<file path="src/rtl/ram_arbiter.sv">
// ram_arbiter: shares one single-port RAM between the icache/dcache pairs of
// two CPU cores. Requests are granted while IDLE; the grant is held over one
// or more BUSY cycles until the RAM reports ACCESS or the requester withdraws.
// Inside a core the data port beats the instruction port. When both cores
// are pending, the core that was not served last wins.
//
// Ports:
//   CLK, RST         clock, synchronous active-high reset
//   iREN/iaddr       per-CPU instruction read request and address
//   dREN/dWEN/daddr  per-CPU data read/write request and address
//   dstore           per-CPU write data
//   iwait/dwait      per-CPU wait bits; 0 only in the cycle the access completes
//   iload/dload      per-CPU load data (mirrors ramload)
//   ramREN/ramWEN    RAM strobes
//   ramaddr/ramstore RAM address and write data
//   ramload          RAM read data
//   ramstate         FREE=0, BUSY=1, ACCESS=2, ERROR=3
//
// state | meaning
// IDLE  | no grant held; arbitrate among pending requests
// BUSY  | grant held; RAM command driven until ACCESS or withdrawal
module ram_arbiter #(
  parameter int CPUS = 2,  // only 2 is supported
  parameter int AW   = 32
) (
  input  logic                     CLK,
  input  logic                     RST,
  input  logic [CPUS-1:0]          iREN,
  input  logic [CPUS-1:0][AW-1:0]  iaddr,
  input  logic [CPUS-1:0]          dREN,
  input  logic [CPUS-1:0]          dWEN,
  input  logic [CPUS-1:0][AW-1:0]  daddr,
  input  logic [CPUS-1:0][AW-1:0]  dstore,
  output logic [CPUS-1:0]          iwait,
  output logic [CPUS-1:0]          dwait,
  output logic [CPUS-1:0][AW-1:0]  iload,
  output logic [CPUS-1:0][AW-1:0]  dload,
  output logic                     ramREN,
  output logic                     ramWEN,
  output logic [AW-1:0]            ramaddr,
  output logic [AW-1:0]            ramstore,
  input  logic [AW-1:0]            ramload,
  input  logic [1:0]               ramstate
);

  typedef enum logic {IDLE, BUSY} state_t;
  localparam logic [1:0] RAM_ACCESS = 2'd2;

  state_t state_q, state_d;
  logic   gcpu_q, gcpu_d;
  logic   gdata_q, gdata_d;
  logic   last_q, last_d;

  logic [CPUS-1:0] pend;
  logic            pick;
  logic            live;
  logic            done;

  assign pend = dREN | dWEN | iREN;

  // With a single pending core, pend[1] names it; on a tie the core that
  // was not served last wins.
  always_comb begin
    pick = pend[1];
    if (&pend) pick = ~last_q;
  end

  // The granted request is still being asserted by its owner.
  assign live = gdata_q ? (dREN[gcpu_q] | dWEN[gcpu_q]) : iREN[gcpu_q];
  assign done = (state_q == BUSY) && live && (ramstate == RAM_ACCESS);

  always_ff @(posedge CLK) begin
    if (RST) begin
      state_q <= IDLE;
      gcpu_q  <= 1'b0;
      gdata_q <= 1'b0;
      last_q  <= 1'b1;
    end else begin
      state_q <= state_d;
      gcpu_q  <= gcpu_d;
      gdata_q <= gdata_d;
      last_q  <= last_d;
    end
  end

  always_comb begin
    state_d = state_q;
    gcpu_d  = gcpu_q;
    gdata_d = gdata_q;
    last_d  = last_q;
    unique case (state_q)
      IDLE: begin
        if (|pend) begin
          gcpu_d  = pick;
          gdata_d = dREN[pick] | dWEN[pick];
          state_d = BUSY;
        end
      end
      BUSY: begin
        // Withdrawal returns to IDLE without touching the fairness pointer.
        if (!live) begin
          state_d = IDLE;
        end else if (ramstate == RAM_ACCESS) begin
          last_d  = gcpu_q;
          state_d = IDLE;
        end
      end
      default: state_d = IDLE;
    endcase
  end

  always_comb begin
    ramREN   = 1'b0;
    ramWEN   = 1'b0;
    ramaddr  = '0;
    ramstore = '0;
    iwait    = '1;
    dwait    = '1;
    if (state_q == BUSY) begin
      ramaddr  = gdata_q ? daddr[gcpu_q] : iaddr[gcpu_q];
      ramstore = dstore[gcpu_q];
      // dREN together with dWEN is a write.
      ramWEN   = gdata_q & dWEN[gcpu_q];
      ramREN   = gdata_q ? (dREN[gcpu_q] & ~dWEN[gcpu_q]) : iREN[gcpu_q];
      if (done) begin
        if (gdata_q) dwait[gcpu_q] = 1'b0;
        else         iwait[gcpu_q] = 1'b0;
      end
    end
  end

  assign iload = {CPUS{ramload}};
  assign dload = {CPUS{ramload}};

endmodule

</file>
<file path="config.mk">
export PLATFORM = ihp-sg13g2
export DESIGN_NAME = ram_arbiter
export DESIGN_NICKNAME = d
export VERILOG_FILES = /design/src/rtl/ram_arbiter.sv
export SDC_FILE = /design/constraint.sdc
export NUM_CORES = 1
export LEC_CHECK = 0
export BUFFER_PORTS_ARGS = -buffer_cell sg13g2_buf_2
export CAP_MARGIN = 25
export CORE_UTILIZATION = 29
export CTS_CLUSTER_SIZE = 6
export DETAILED_ROUTE_END_ITERATION = 10
export PLACE_DENSITY = 0.82
export RECOVER_POWER = 50
export SETUP_SLACK_MARGIN = 0.4
export SLEW_MARGIN = 0
export SYNTH_ARGS = -nofsm -noshare
export SYNTH_HDL_FRONTEND = slang
export SYNTH_SLANG_ARGS = --single-unit
</file>
<file path="constraint.sdc">
create_clock -name CLK -period 1 [get_ports CLK]
set_clock_uncertainty 0.2 [all_clocks]
set_input_delay 0.2 -clock CLK [delete_from_list [all_inputs] [get_ports CLK]]
set_output_delay 0.2 -clock CLK [all_outputs]
set_load 0.005 [all_outputs]
</file>
==> results of run 1 <==
stage by stage:
stage | instance area (µm²) | TNS [ps] | hold slack, ps
3_5_place_dp | 6174 | -14080 | 154.2
4_1_cts | 6633 | -23540 | -7.189
5_1_grt | 6857 | -26920 | -4.780
6_report | 6857 | -24050 | -4.598
2_1_floorplan | 4309 | -3990 | 52.72
3_3_place_gp | 6174 | -12700 | 156.5
cell usage in the layout (no fill, tap or decap), drive strengths merged:
cell type,netlist,routed
a21oi,6,6
a22oi,1,1
and2,64,64
buf,148,339
dfrbpq,4,4
inv,2,2
mux2,36,36
mux4,32,32
nand2,2,2
nand2b,4,4
nand4,1,1
nor2,6,6
nor2b,4,4
nor3,4,4
o21ai,4,4
or2,1,1
or4,2,2
tiehi,1,4
state kept, by name, indices dropped and copies added (netlist names):
name and cells:
gcpu_q 1, gdata_q 1, last_q 1, state_q 1
where the power goes:
group	internal, mW	switching (mW)	total [mW]
registers	0.226	0.0113	0.237
logic	0.832	0.431	1.26
clock network	0.109	0.0489	0.158
total	1.17	0.491	1.66
cell type report:
| class | count | area share, % |
|---|---|---|
| repair buffers | 336 | 54.54 |
| multi-input cells | 167 | 41.25 |
| flip-flops and latches | 4 | 2.911 |
| clock buffers | 3 | 0.6351 |
| tie cells | 4 | 0.4234 |
| inverters | 2 | 0.2382 |
critical path: stages (launching register included):
cell	delay [ps]
dfrbpq_2	220
buf_8	100
buf_1	80
mux2_1	140
nand2b_1	70
o21ai_1	120
buf_2	110
cell families (layout without fill, tap and decap cells):
family          after synthesis  after routing  synth area share [%]
mux                          68             68                 44.87
other cells                   1              4                0.1739
simple gates                 88             88                 19.09
buf+inv                     150            341                 28.74
compound gates               11             11                 2.434
flops                         4              4                 4.696
final timing paths:
path	to	slack (ps)	depth (start not counted)
worst min-delay path	state_q$_SDFF_PP0_	-5	2
worst max register to register	last_q$_SDFFE_PP1P_	-260	8
worst max-delay path	ramREN	-390	6
worst min register to register	last_q$_SDFFE_PP1P_	200	3
metal layers:
metal,GRT usage [%],share of wire (%),vias up
Metal5,0,0,-
Metal4,0.8002,4.2,0
Metal3,14.07,39,124
Metal2,25.22,56,1405
Metal1,-,-,1397
repair_timing:
item,4_1_cts,5_1_grt
hold endpoints to repair,2,1
setup endpoints to repair,202,202
resized for setup,26,25
pin swaps,37,10
setup buffers,9,2
==> flow_metrics.py, run 1 <==
metrics = {
    "routing": {
        "wire_per_inst_um": 36.36,
        "ant_nets": 0,
        "via_count": 2926,
        "drtIter0Drc": 156,
        "remaining_drc_errors": 0,
        "routed_wl_mm": 18.76,
        "vias_per_cell": 5.671,
        "detail_route.first_pass.iterations": 4,
        "wl_metal2_mm": 10.60,
        "dr_wl_metal3_mm": 7.375,
        "wl_metal4_um": 793,
    },
    "floorplanning": {
        "num_rows": 31,
        "dieArea_um2": 24010,
        "taps": 0,
        "ios": 432,
        "die_w_um": 155.0,
        "die_h_um": 155.0,
        "core_area_um2": 14010,
        "start_util_pct": 29.80,
    },
    "clock_network": {
        "numClockSinks": 4,
        "cts_max_path_buffers": 2,
        "cts_root_buffer": "buf_4",
        "clkLatencyLatePin_ps": 160,
        "cts-htree-levels": 1,
        "numCtsBuffers": 3,
        "clk_pin_slew_ps": 30,
        "cts_tree": "done",
    },
    "placed_design": {
        "gp_congestion": 0.6526,
        "placed_cells": 502,
        "port-buffer-count": 271,
        "dp_hpwl_mm": 16.41,
        "pre_cts_ws_ps": -314.0,
    },
    "status": {
        "outcome": "finished with violations",
        "violations": "hold timing, setup timing",
    },
    "synth": {
        "syn-cell-area_um2": 4173,
        "post-synth-top-area-cell": "mux4_1",
        "synth-main-ff-cell": "dfrbpq_1",
        "synth_top_area_share_pct": 29.22,
        "synthTopCellsByArea": "mux4_1, buf_1, mux2_1",
        "syn_inst": 322,
        "synth.most_common_cell": "buf_1",
        "synth.ff_latch_count": 4,
        "ys_top_cells_by_count": "buf_1, and2_1, mux2_1",
        "yosysUniqueCellTypes": 22,
        "avgSynthCellArea_um2": 12.96,
        "yosys_warnings": 1,
        "yosysSeqAreaShare_pct": 4.696,
    },
    "setup_path": {
        "rr_startpoint": "gcpu_q$_SDFFE_PP0P_",
        "crit_start": "gcpu_q$_SDFFE_PP0P_",
        "critPathLaunchType": "flop",
        "cp.required_ps": 600,
        "critical_path_class": "flop to output pin",
        "crit_fanout": 6,
        "worstPathArrival_ps": 990,
        "cp-end-kind": "output pin",
    },
    "layout": {
        "final_util_pct": 48.96,
        "ff_latch_area_um2": 199.6,
        "multi_input_area_um2": 2829,
        "antennaDiodeCount": 0,
        "layout-drive-gt1-share_pct": 64.92,
        "area_growth_syn_to_layout_pct": 64.30,
        "final_nets": 752,
        "layout.cells.non_filler": 516,
        "n_fill_cell": 805,
    },
    "grt": {
        "grt_max_degree": 9,
        "grt_overflow": 0,
        "antenna_found_initial": 0,
        "grt_use_total_pct": 9.673,
        "grt_pass1_vias": 3063,
        "grt_pass1_wl_mm": 25.70,
    },
    "hold_path": {
        "hold_start": "RST",
        "hold_class": "primary input to flop",
    },
    "power": {
        "power.density_nw_per_um2": 241.8,
        "leakage_nw": 525.2,
        "p_total_mw": 1.658,
        "peakVddDrop_mv": 5.156,
    },
    "timing": {
        "layout_setup_ws_ps": -394.7,
        "setup_viol": 73,
        "worst_pin_slew_ps": 151.3,
        "fmax_ghz": 0.7170,
        "holdWs_ps": -4.598,
        "finalHoldViolCount": 1,
        "drv_fanout": 0,
        "rsz0062_at_grt": "yes",
        "drv_slew": 0,
        "fin_crit_ps": 1395,
        "slew_headroom_pct": 93.97,
        "period_share_pct": 139.5,
    },
    "job": {
        "cap_viol_max_count": 0,
    },
}
No activity file was read; power rests on OpenSTA's default activity.
==> inputs of run 2 (changes only) <==
--- a/config.mk
+++ b/config.mk
@@ -6,11 +6,11 @@
 export NUM_CORES = 1
 export LEC_CHECK = 0
 export BUFFER_PORTS_ARGS = -buffer_cell sg13g2_buf_2
-export CAP_MARGIN = 25
 export CORE_UTILIZATION = 29
+export CTS_BUF_LIST = sg13g2_buf_16
 export CTS_CLUSTER_SIZE = 6
 export DETAILED_ROUTE_END_ITERATION = 10
-export PLACE_DENSITY = 0.82
+export PLACE_DENSITY = 0.8
 export RECOVER_POWER = 50
 export SETUP_SLACK_MARGIN = 0.4
 export SLEW_MARGIN = 0
==> run 2 against run 1 <==
The flow finishes with violations (setup timing). Count of clock-buffer cells in the layout unchanged. Final cell count increased by 0.58%. Via count decreased by 1.6%. Sequential share of layout area hardly changed. Setup slack worse by 19 ps. Utilization rose by 0.18 points. Combinational power about the same. Total power grew 20%. Flip-flop and latch count is the same. Hold slack improved by 45 ps. Routed wire length is 0.45% lower. Largest power group unchanged.
==> flow_metrics.py, run 2 (synthesis gave the netlist of run 1 again) <==
metrics = {
    "setup_path": {
        "worstPathArrival_ps": 1010,
        "cp-end-kind": "output pin",
        "ff2ff_path_depth": 7,
        "crit_fanout": 5,
        "cp.required_ps": 600,
        "worst-r2r-setup-slack_ps": -250,
        "rr_startpoint": "gcpu_q$_SDFFE_PP0P_",
        "critical_path_class": "flop to output pin",
        "r2r_end": "last_q$_SDFFE_PP1P_",
        "critPathLaunchType": "flop",
    },
    "timing": {
        "setup_viol": 72,
        "slew_headroom_pct": 93.70,
        "fin_crit_ps": 1413,
        "layout_setup_ws_ps": -413.3,
        "finalHoldViolCount": 0,
        "rsz0062_at_grt": "yes",
        "fin_tns_setup_ps": -21360,
        "drv_slew": 0,
        "worst_pin_slew_ps": 158.0,
        "period_share_pct": 141.3,
        "drv_fanout": 0,
        "fmax_ghz": 0.7076,
    },
    "floorplanning": {
        "taps": 0,
        "die_w_um": 155.0,
        "start_util_pct": 29.80,
        "core_area_um2": 14010,
        "dieArea_um2": 24010,
        "ios": 432,
        "num_rows": 31,
        "die_h_um": 155.0,
    },
    "routing": {
        "remaining_drc_errors": 0,
        "vias_per_cell": 5.549,
        "via_count": 2880,
        "routed_wl_mm": 18.68,
        "detail_route.first_pass.iterations": 4,
        "drtIter0Drc": 130,
        "wl_metal4_um": 570,
        "ant_nets": 0,
        "dr_wl_metal3_mm": 7.602,
        "wl_metal2_mm": 10.51,
        "wire_per_inst_um": 35.99,
    },
    "layout": {
        "final_common_cell": "buf_2",
        "antennaDiodeCount": 0,
        "final_nets": 755,
        "mostFrequentLayoutCells": "buf_2, and2_1, mux2_1, mux4_1, buf_1",
        "n_fill_cell": 809,
        "layout-drive-gt1-share_pct": 63.78,
        "area_growth_syn_to_layout_pct": 64.91,
    },
    "grt": {
        "grt_pass1_wl_mm": 24.39,
        "antenna_found_initial": 0,
        "grt_max_degree": 9,
        "grt_use_total_pct": 9.274,
        "grt_pass1_vias": 3071,
        "grt_overflow": 0,
    },
    "power": {
        "peakVddDrop_mv": 12.04,
        "leakage_nw": 519.5,
        "power.density_nw_per_um2": 290.3,
    },
    "clock_network": {
        "numCtsBuffers": 3,
        "clk_pin_slew_ps": 20,
        "cts_max_path_buffers": 2,
        "hold_buffers": 0,
        "cts_tree": "done",
        "clkLatencyLatePin_ps": 120,
        "numClockSinks": 4,
        "cts-htree-levels": 1,
        "cts_root_buffer": "buf_16",
    },
    "hold_path": {
        "hold_start": "RST",
        "hold_class": "primary input to flop",
        "hold_depth": 2,
        "holdPathEnd": "gcpu_q$_SDFFE_PP0P_",
    },
    "placed_design": {
        "pre_cts_ws_ps": -268.0,
        "dp_hpwl_mm": 16.24,
        "gp_congestion": 0.6287,
        "port-buffer-count": 271,
    },
    "status": {
        "violations": "setup timing",
        "outcome": "finished with violations",
    },
    "job": {
        "cap_viol_max_count": 0,
    },
}
[run 2: cell types whose count changed in the layout (fill, tap and decap cells not counted), moves of 3 or more]
cell,delta
buf_1,+7
and2_2,-3
buf_4,-4
buf_8,-3
and2_1,+3
[run 2: worst max-delay path: stages, from the launching register on]
cell      delay (ps)
dfrbpq_2         210
buf_8             90
buf_16            70
buf_2             80
mux2_1           130
nand2b_1          80
o21ai_1          130
buf_2            110
[run 2: routing by layer]
metal	vias up	GRT usage, %	part of all wire [%]
Metal2	1386	23.45	56
Metal5	-	0	0
Metal3	93	14.32	41
Metal1	1401	-	-
Metal4	0	0.4191	3.1
[run 2: cell type report]
cell class	count	area [µm²]	area share [%]
Sequential cell	4	201.4	2.926
Timing Repair Buffer	339	3669	53.31
Multi-Input combinational cell	167	2830	41.13
Clock buffer	3	136.1	1.977
Inverter	2	16.33	0.2373
Tie cell	4	29.03	0.4218
[run 2: metrics by stage]
stage	power [mW]	util (%)	hold slack, ps	instance area (µm²)	std cells
floorplan	0.8939	-	52.72	4309	325
global placement	1.333	44.66	149.3	6254	507
detailed placement	1.364	44.66	151.8	6254	507
finish	1.998	49.14	40.51	6882	519
CTS	1.948	47.60	33.60	6666	516
global route	2.085	49.14	45.66	6882	519
[run 2: how the worst max path moves through the flow]
| stage | depth (start not counted) | start | slack [ps] | to |
|---|---|---|---|---|
| CTS | 5 | gcpu_q$_SDFFE_PP0P_ | -330 | ramaddr[12] |
| detailed placement | 5 | gcpu_q$_SDFFE_PP0P_ | -270 | ramstore[20] |
| floorplan | 5 | gcpu_q$_SDFFE_PP0P_ | -80 | ramREN |
| global placement | 5 | gcpu_q$_SDFFE_PP0P_ | -230 | ramstore[23] |
| finish | 7 | gcpu_q$_SDFFE_PP0P_ | -410 | ramREN |
| global route | 7 | gcpu_q$_SDFFE_PP0P_ | -460 | ramREN |
[run 2: what timing repair did]
action,4_1_cts,5_1_grt
setup endpoints to repair,202,202
resized for setup,24,19
pin swaps,12,4
setup buffers,6,3
hold endpoints to repair,0,0
[run 2: power by group]
group / switching [mW] / internal, mW
combinational: 0.421 / 0.818
clock: 0.0821 / 0.434
sequential: 0.0138 / 0.228
==> inputs of run 3 (changes only) <==
--- a/config.mk
+++ b/config.mk
@@ -6,13 +6,15 @@
 export NUM_CORES = 1
 export LEC_CHECK = 0
 export BUFFER_PORTS_ARGS = -buffer_cell sg13g2_buf_2
+export CAP_MARGIN = 10
 export CORE_UTILIZATION = 29
 export CTS_BUF_LIST = sg13g2_buf_16
 export CTS_CLUSTER_SIZE = 6
 export DETAILED_ROUTE_END_ITERATION = 10
-export PLACE_DENSITY = 0.8
+export PLACE_DENSITY = 0.78
 export RECOVER_POWER = 50
 export SETUP_SLACK_MARGIN = 0.4
+export SKIP_CTS_REPAIR_TIMING = 1
 export SLEW_MARGIN = 0
 export SYNTH_ARGS = -nofsm -noshare
 export SYNTH_HDL_FRONTEND = slang
==> run 3 against run 2 <==
The flow still finishes with violations (setup timing). Hold slack got worse by 5.0 ps. Total power decreased by 4.4%. Sequential power decreased by 2%. Clock power about the same. Setup slack improved by 120 ps. Utilization decreased by 2.7 points. Design area decreased by 5.4%.
==> flow_metrics.py, run 3 (synthesis gave the netlist of run 1 again) <==
metrics = {
    "clock_network": {
        "cts-htree-levels": 1,
        "cts_max_path_buffers": 2,
        "cts_tree": "done",
        "clkLatencyLatePin_ps": 120,
        "clk_pin_slew_ps": 20,
        "numClockSinks": 4,
        "numCtsBuffers": 3,
        "cts_root_buffer": "buf_16",
    },
    "hold_path": {
        "hold_class": "primary input to flop",
    },
    "routing": {
        "wire_per_inst_um": 34.05,
        "routed_wl_mm": 17.40,
        "vias_per_cell": 5.344,
        "dr_wl_metal3_mm": 7.147,
        "ant_nets": 0,
        "wl_metal4_um": 432,
        "drtIter0Drc": 97,
        "via_count": 2731,
        "detail_route.first_pass.iterations": 4,
        "wl_metal2_mm": 9.820,
        "remaining_drc_errors": 0,
    },
    "timing": {
        "fin_tns_setup_ps": -18040,
        "worst_pin_slew_ps": 170.0,
        "setup_viol": 72,
        "slew_headroom_pct": 93.22,
        "drv_slew": 0,
        "fmax_ghz": 0.7716,
        "holdWs_ps": 35.47,
        "rsz0062_at_grt": "yes",
        "layout_setup_ws_ps": -296.0,
        "fin_crit_ps": 1296,
        "drv_fanout": 0,
        "period_share_pct": 129.6,
        "finalHoldViolCount": 0,
    },
    "setup_path": {
        "path_cells": "buf_8 > buf_2 > mux4_1 > and2_1 > buf_2",
        "critical_path_class": "flop to output pin",
        "critPathLaunchType": "flop",
        "worst-r2r-setup-slack_ps": -210,
        "crit_top_cell": "buf_2",
        "cp.required_ps": 600,
        "cpMaxStageDelayCell": "mux4_1",
        "cp-end-kind": "output pin",
        "worstPathArrival_ps": 900,
        "critPathMaxStageDelay_ps": 220,
        "crit_fanout": 8,
    },
    "placed_design": {
        "pre_cts_ws_ps": -255.5,
        "placed_cells": 506,
        "gp_congestion": 0.6061,
        "port-buffer-count": 271,
        "dp_hpwl_mm": 15.87,
        "post_dp_cell_area_um2": 6243,
    },
    "grt": {
        "grt_max_degree": 9,
        "antenna_found_initial": 0,
        "grt_use_total_pct": 9.033,
        "grt_pass1_vias": 2958,
        "grt_overflow": 0,
        "grt_pass1_wl_mm": 23.90,
    },
    "layout": {
        "layout-drive-gt1-share_pct": 61.84,
        "n_fill_cell": 861,
        "fin_area_um2": 6510,
        "multi_input_area_um2": 2801,
        "final_util_pct": 46.48,
        "ff_latch_area_um2": 199.6,
        "final_common_cell": "buf_2",
        "final_nets": 747,
        "area_growth_syn_to_layout_pct": 56.00,
        "mostFrequentLayoutCells": "buf_2, and2_1, mux2_1, mux4_1, buf_1",
        "antennaDiodeCount": 0,
        "layout.cells.non_filler": 511,
    },
    "floorplanning": {
        "ios": 432,
        "dieArea_um2": 24010,
        "die_w_um": 155.0,
        "start_util_pct": 29.80,
        "num_rows": 31,
        "die_h_um": 155.0,
        "taps": 0,
        "core_area_um2": 14010,
    },
    "power": {
        "peakVddDrop_mv": 2.180,
        "p_total_mw": 1.911,
        "leakage_nw": 529.9,
        "power.density_nw_per_um2": 293.5,
    },
    "job": {
        "cap_viol_max_count": 0,
    },
    "status": {
        "outcome": "finished with violations",
        "violations": "setup timing",
    },
}
[run 3: changes by cell type in the layout (fill, tap and decap cells not counted), moves of 2 or more]
| cell | before | now |
|---|---|---|
| nor2_2 | 3 | 0 |
| buf_2 | 280 | 283 |
| buf_16 | 12 | 7 |
| nor2_1 | 3 | 6 |
| buf_8 | 21 | 15 |
| nor3_2 | 4 | 2 |
| nor3_1 | 0 | 2 |
[run 3: cell type report]
class	count	area share, %
Timing Repair Buffer	331	51.11
Multi-Input combinational cell	167	43.03
Sequential cell	4	3.066
Clock buffer	3	2.090
Tie cell	4	0.4459
Inverter	2	0.2508
[run 3: path summary, 6_finish.rpt]
kind / startpoint / end / cells past startpoint
setup / recovery: gcpu_q$_SDFFE_PP0P_ / ramaddr[1] / 5
hold / removal: RST / gcpu_q$_SDFFE_PP0P_ / 2
setup reg to reg: gcpu_q$_SDFFE_PP0P_ / state_q$_SDFF_PP0_ / 7
hold reg to reg: last_q$_SDFFE_PP1P_ / last_q$_SDFFE_PP1P_ / 3
[run 3: critical path, delay by kind of cell, from the launching register on]
kind          cells  cell delay (ps)
mux               1              220
buf+inv           3              270
flops             1              190
simple gates      1               90
[run 3: power breakdown]
part	switching (mW)	total, mW	internal (mW)
clock	0.0826	0.517	0.434
sequential	0.00940	0.236	0.226
combinational	0.401	1.16	0.756
[run 3: per-layer routing]
layer	GRT usage [%]	up-vias	share of wire [%]
Metal1	-	1384	-
Metal2	22.82	1275	56
Metal3	14.02	72	41
Metal4	0.3239	0	2.5
Metal5	0	-	0
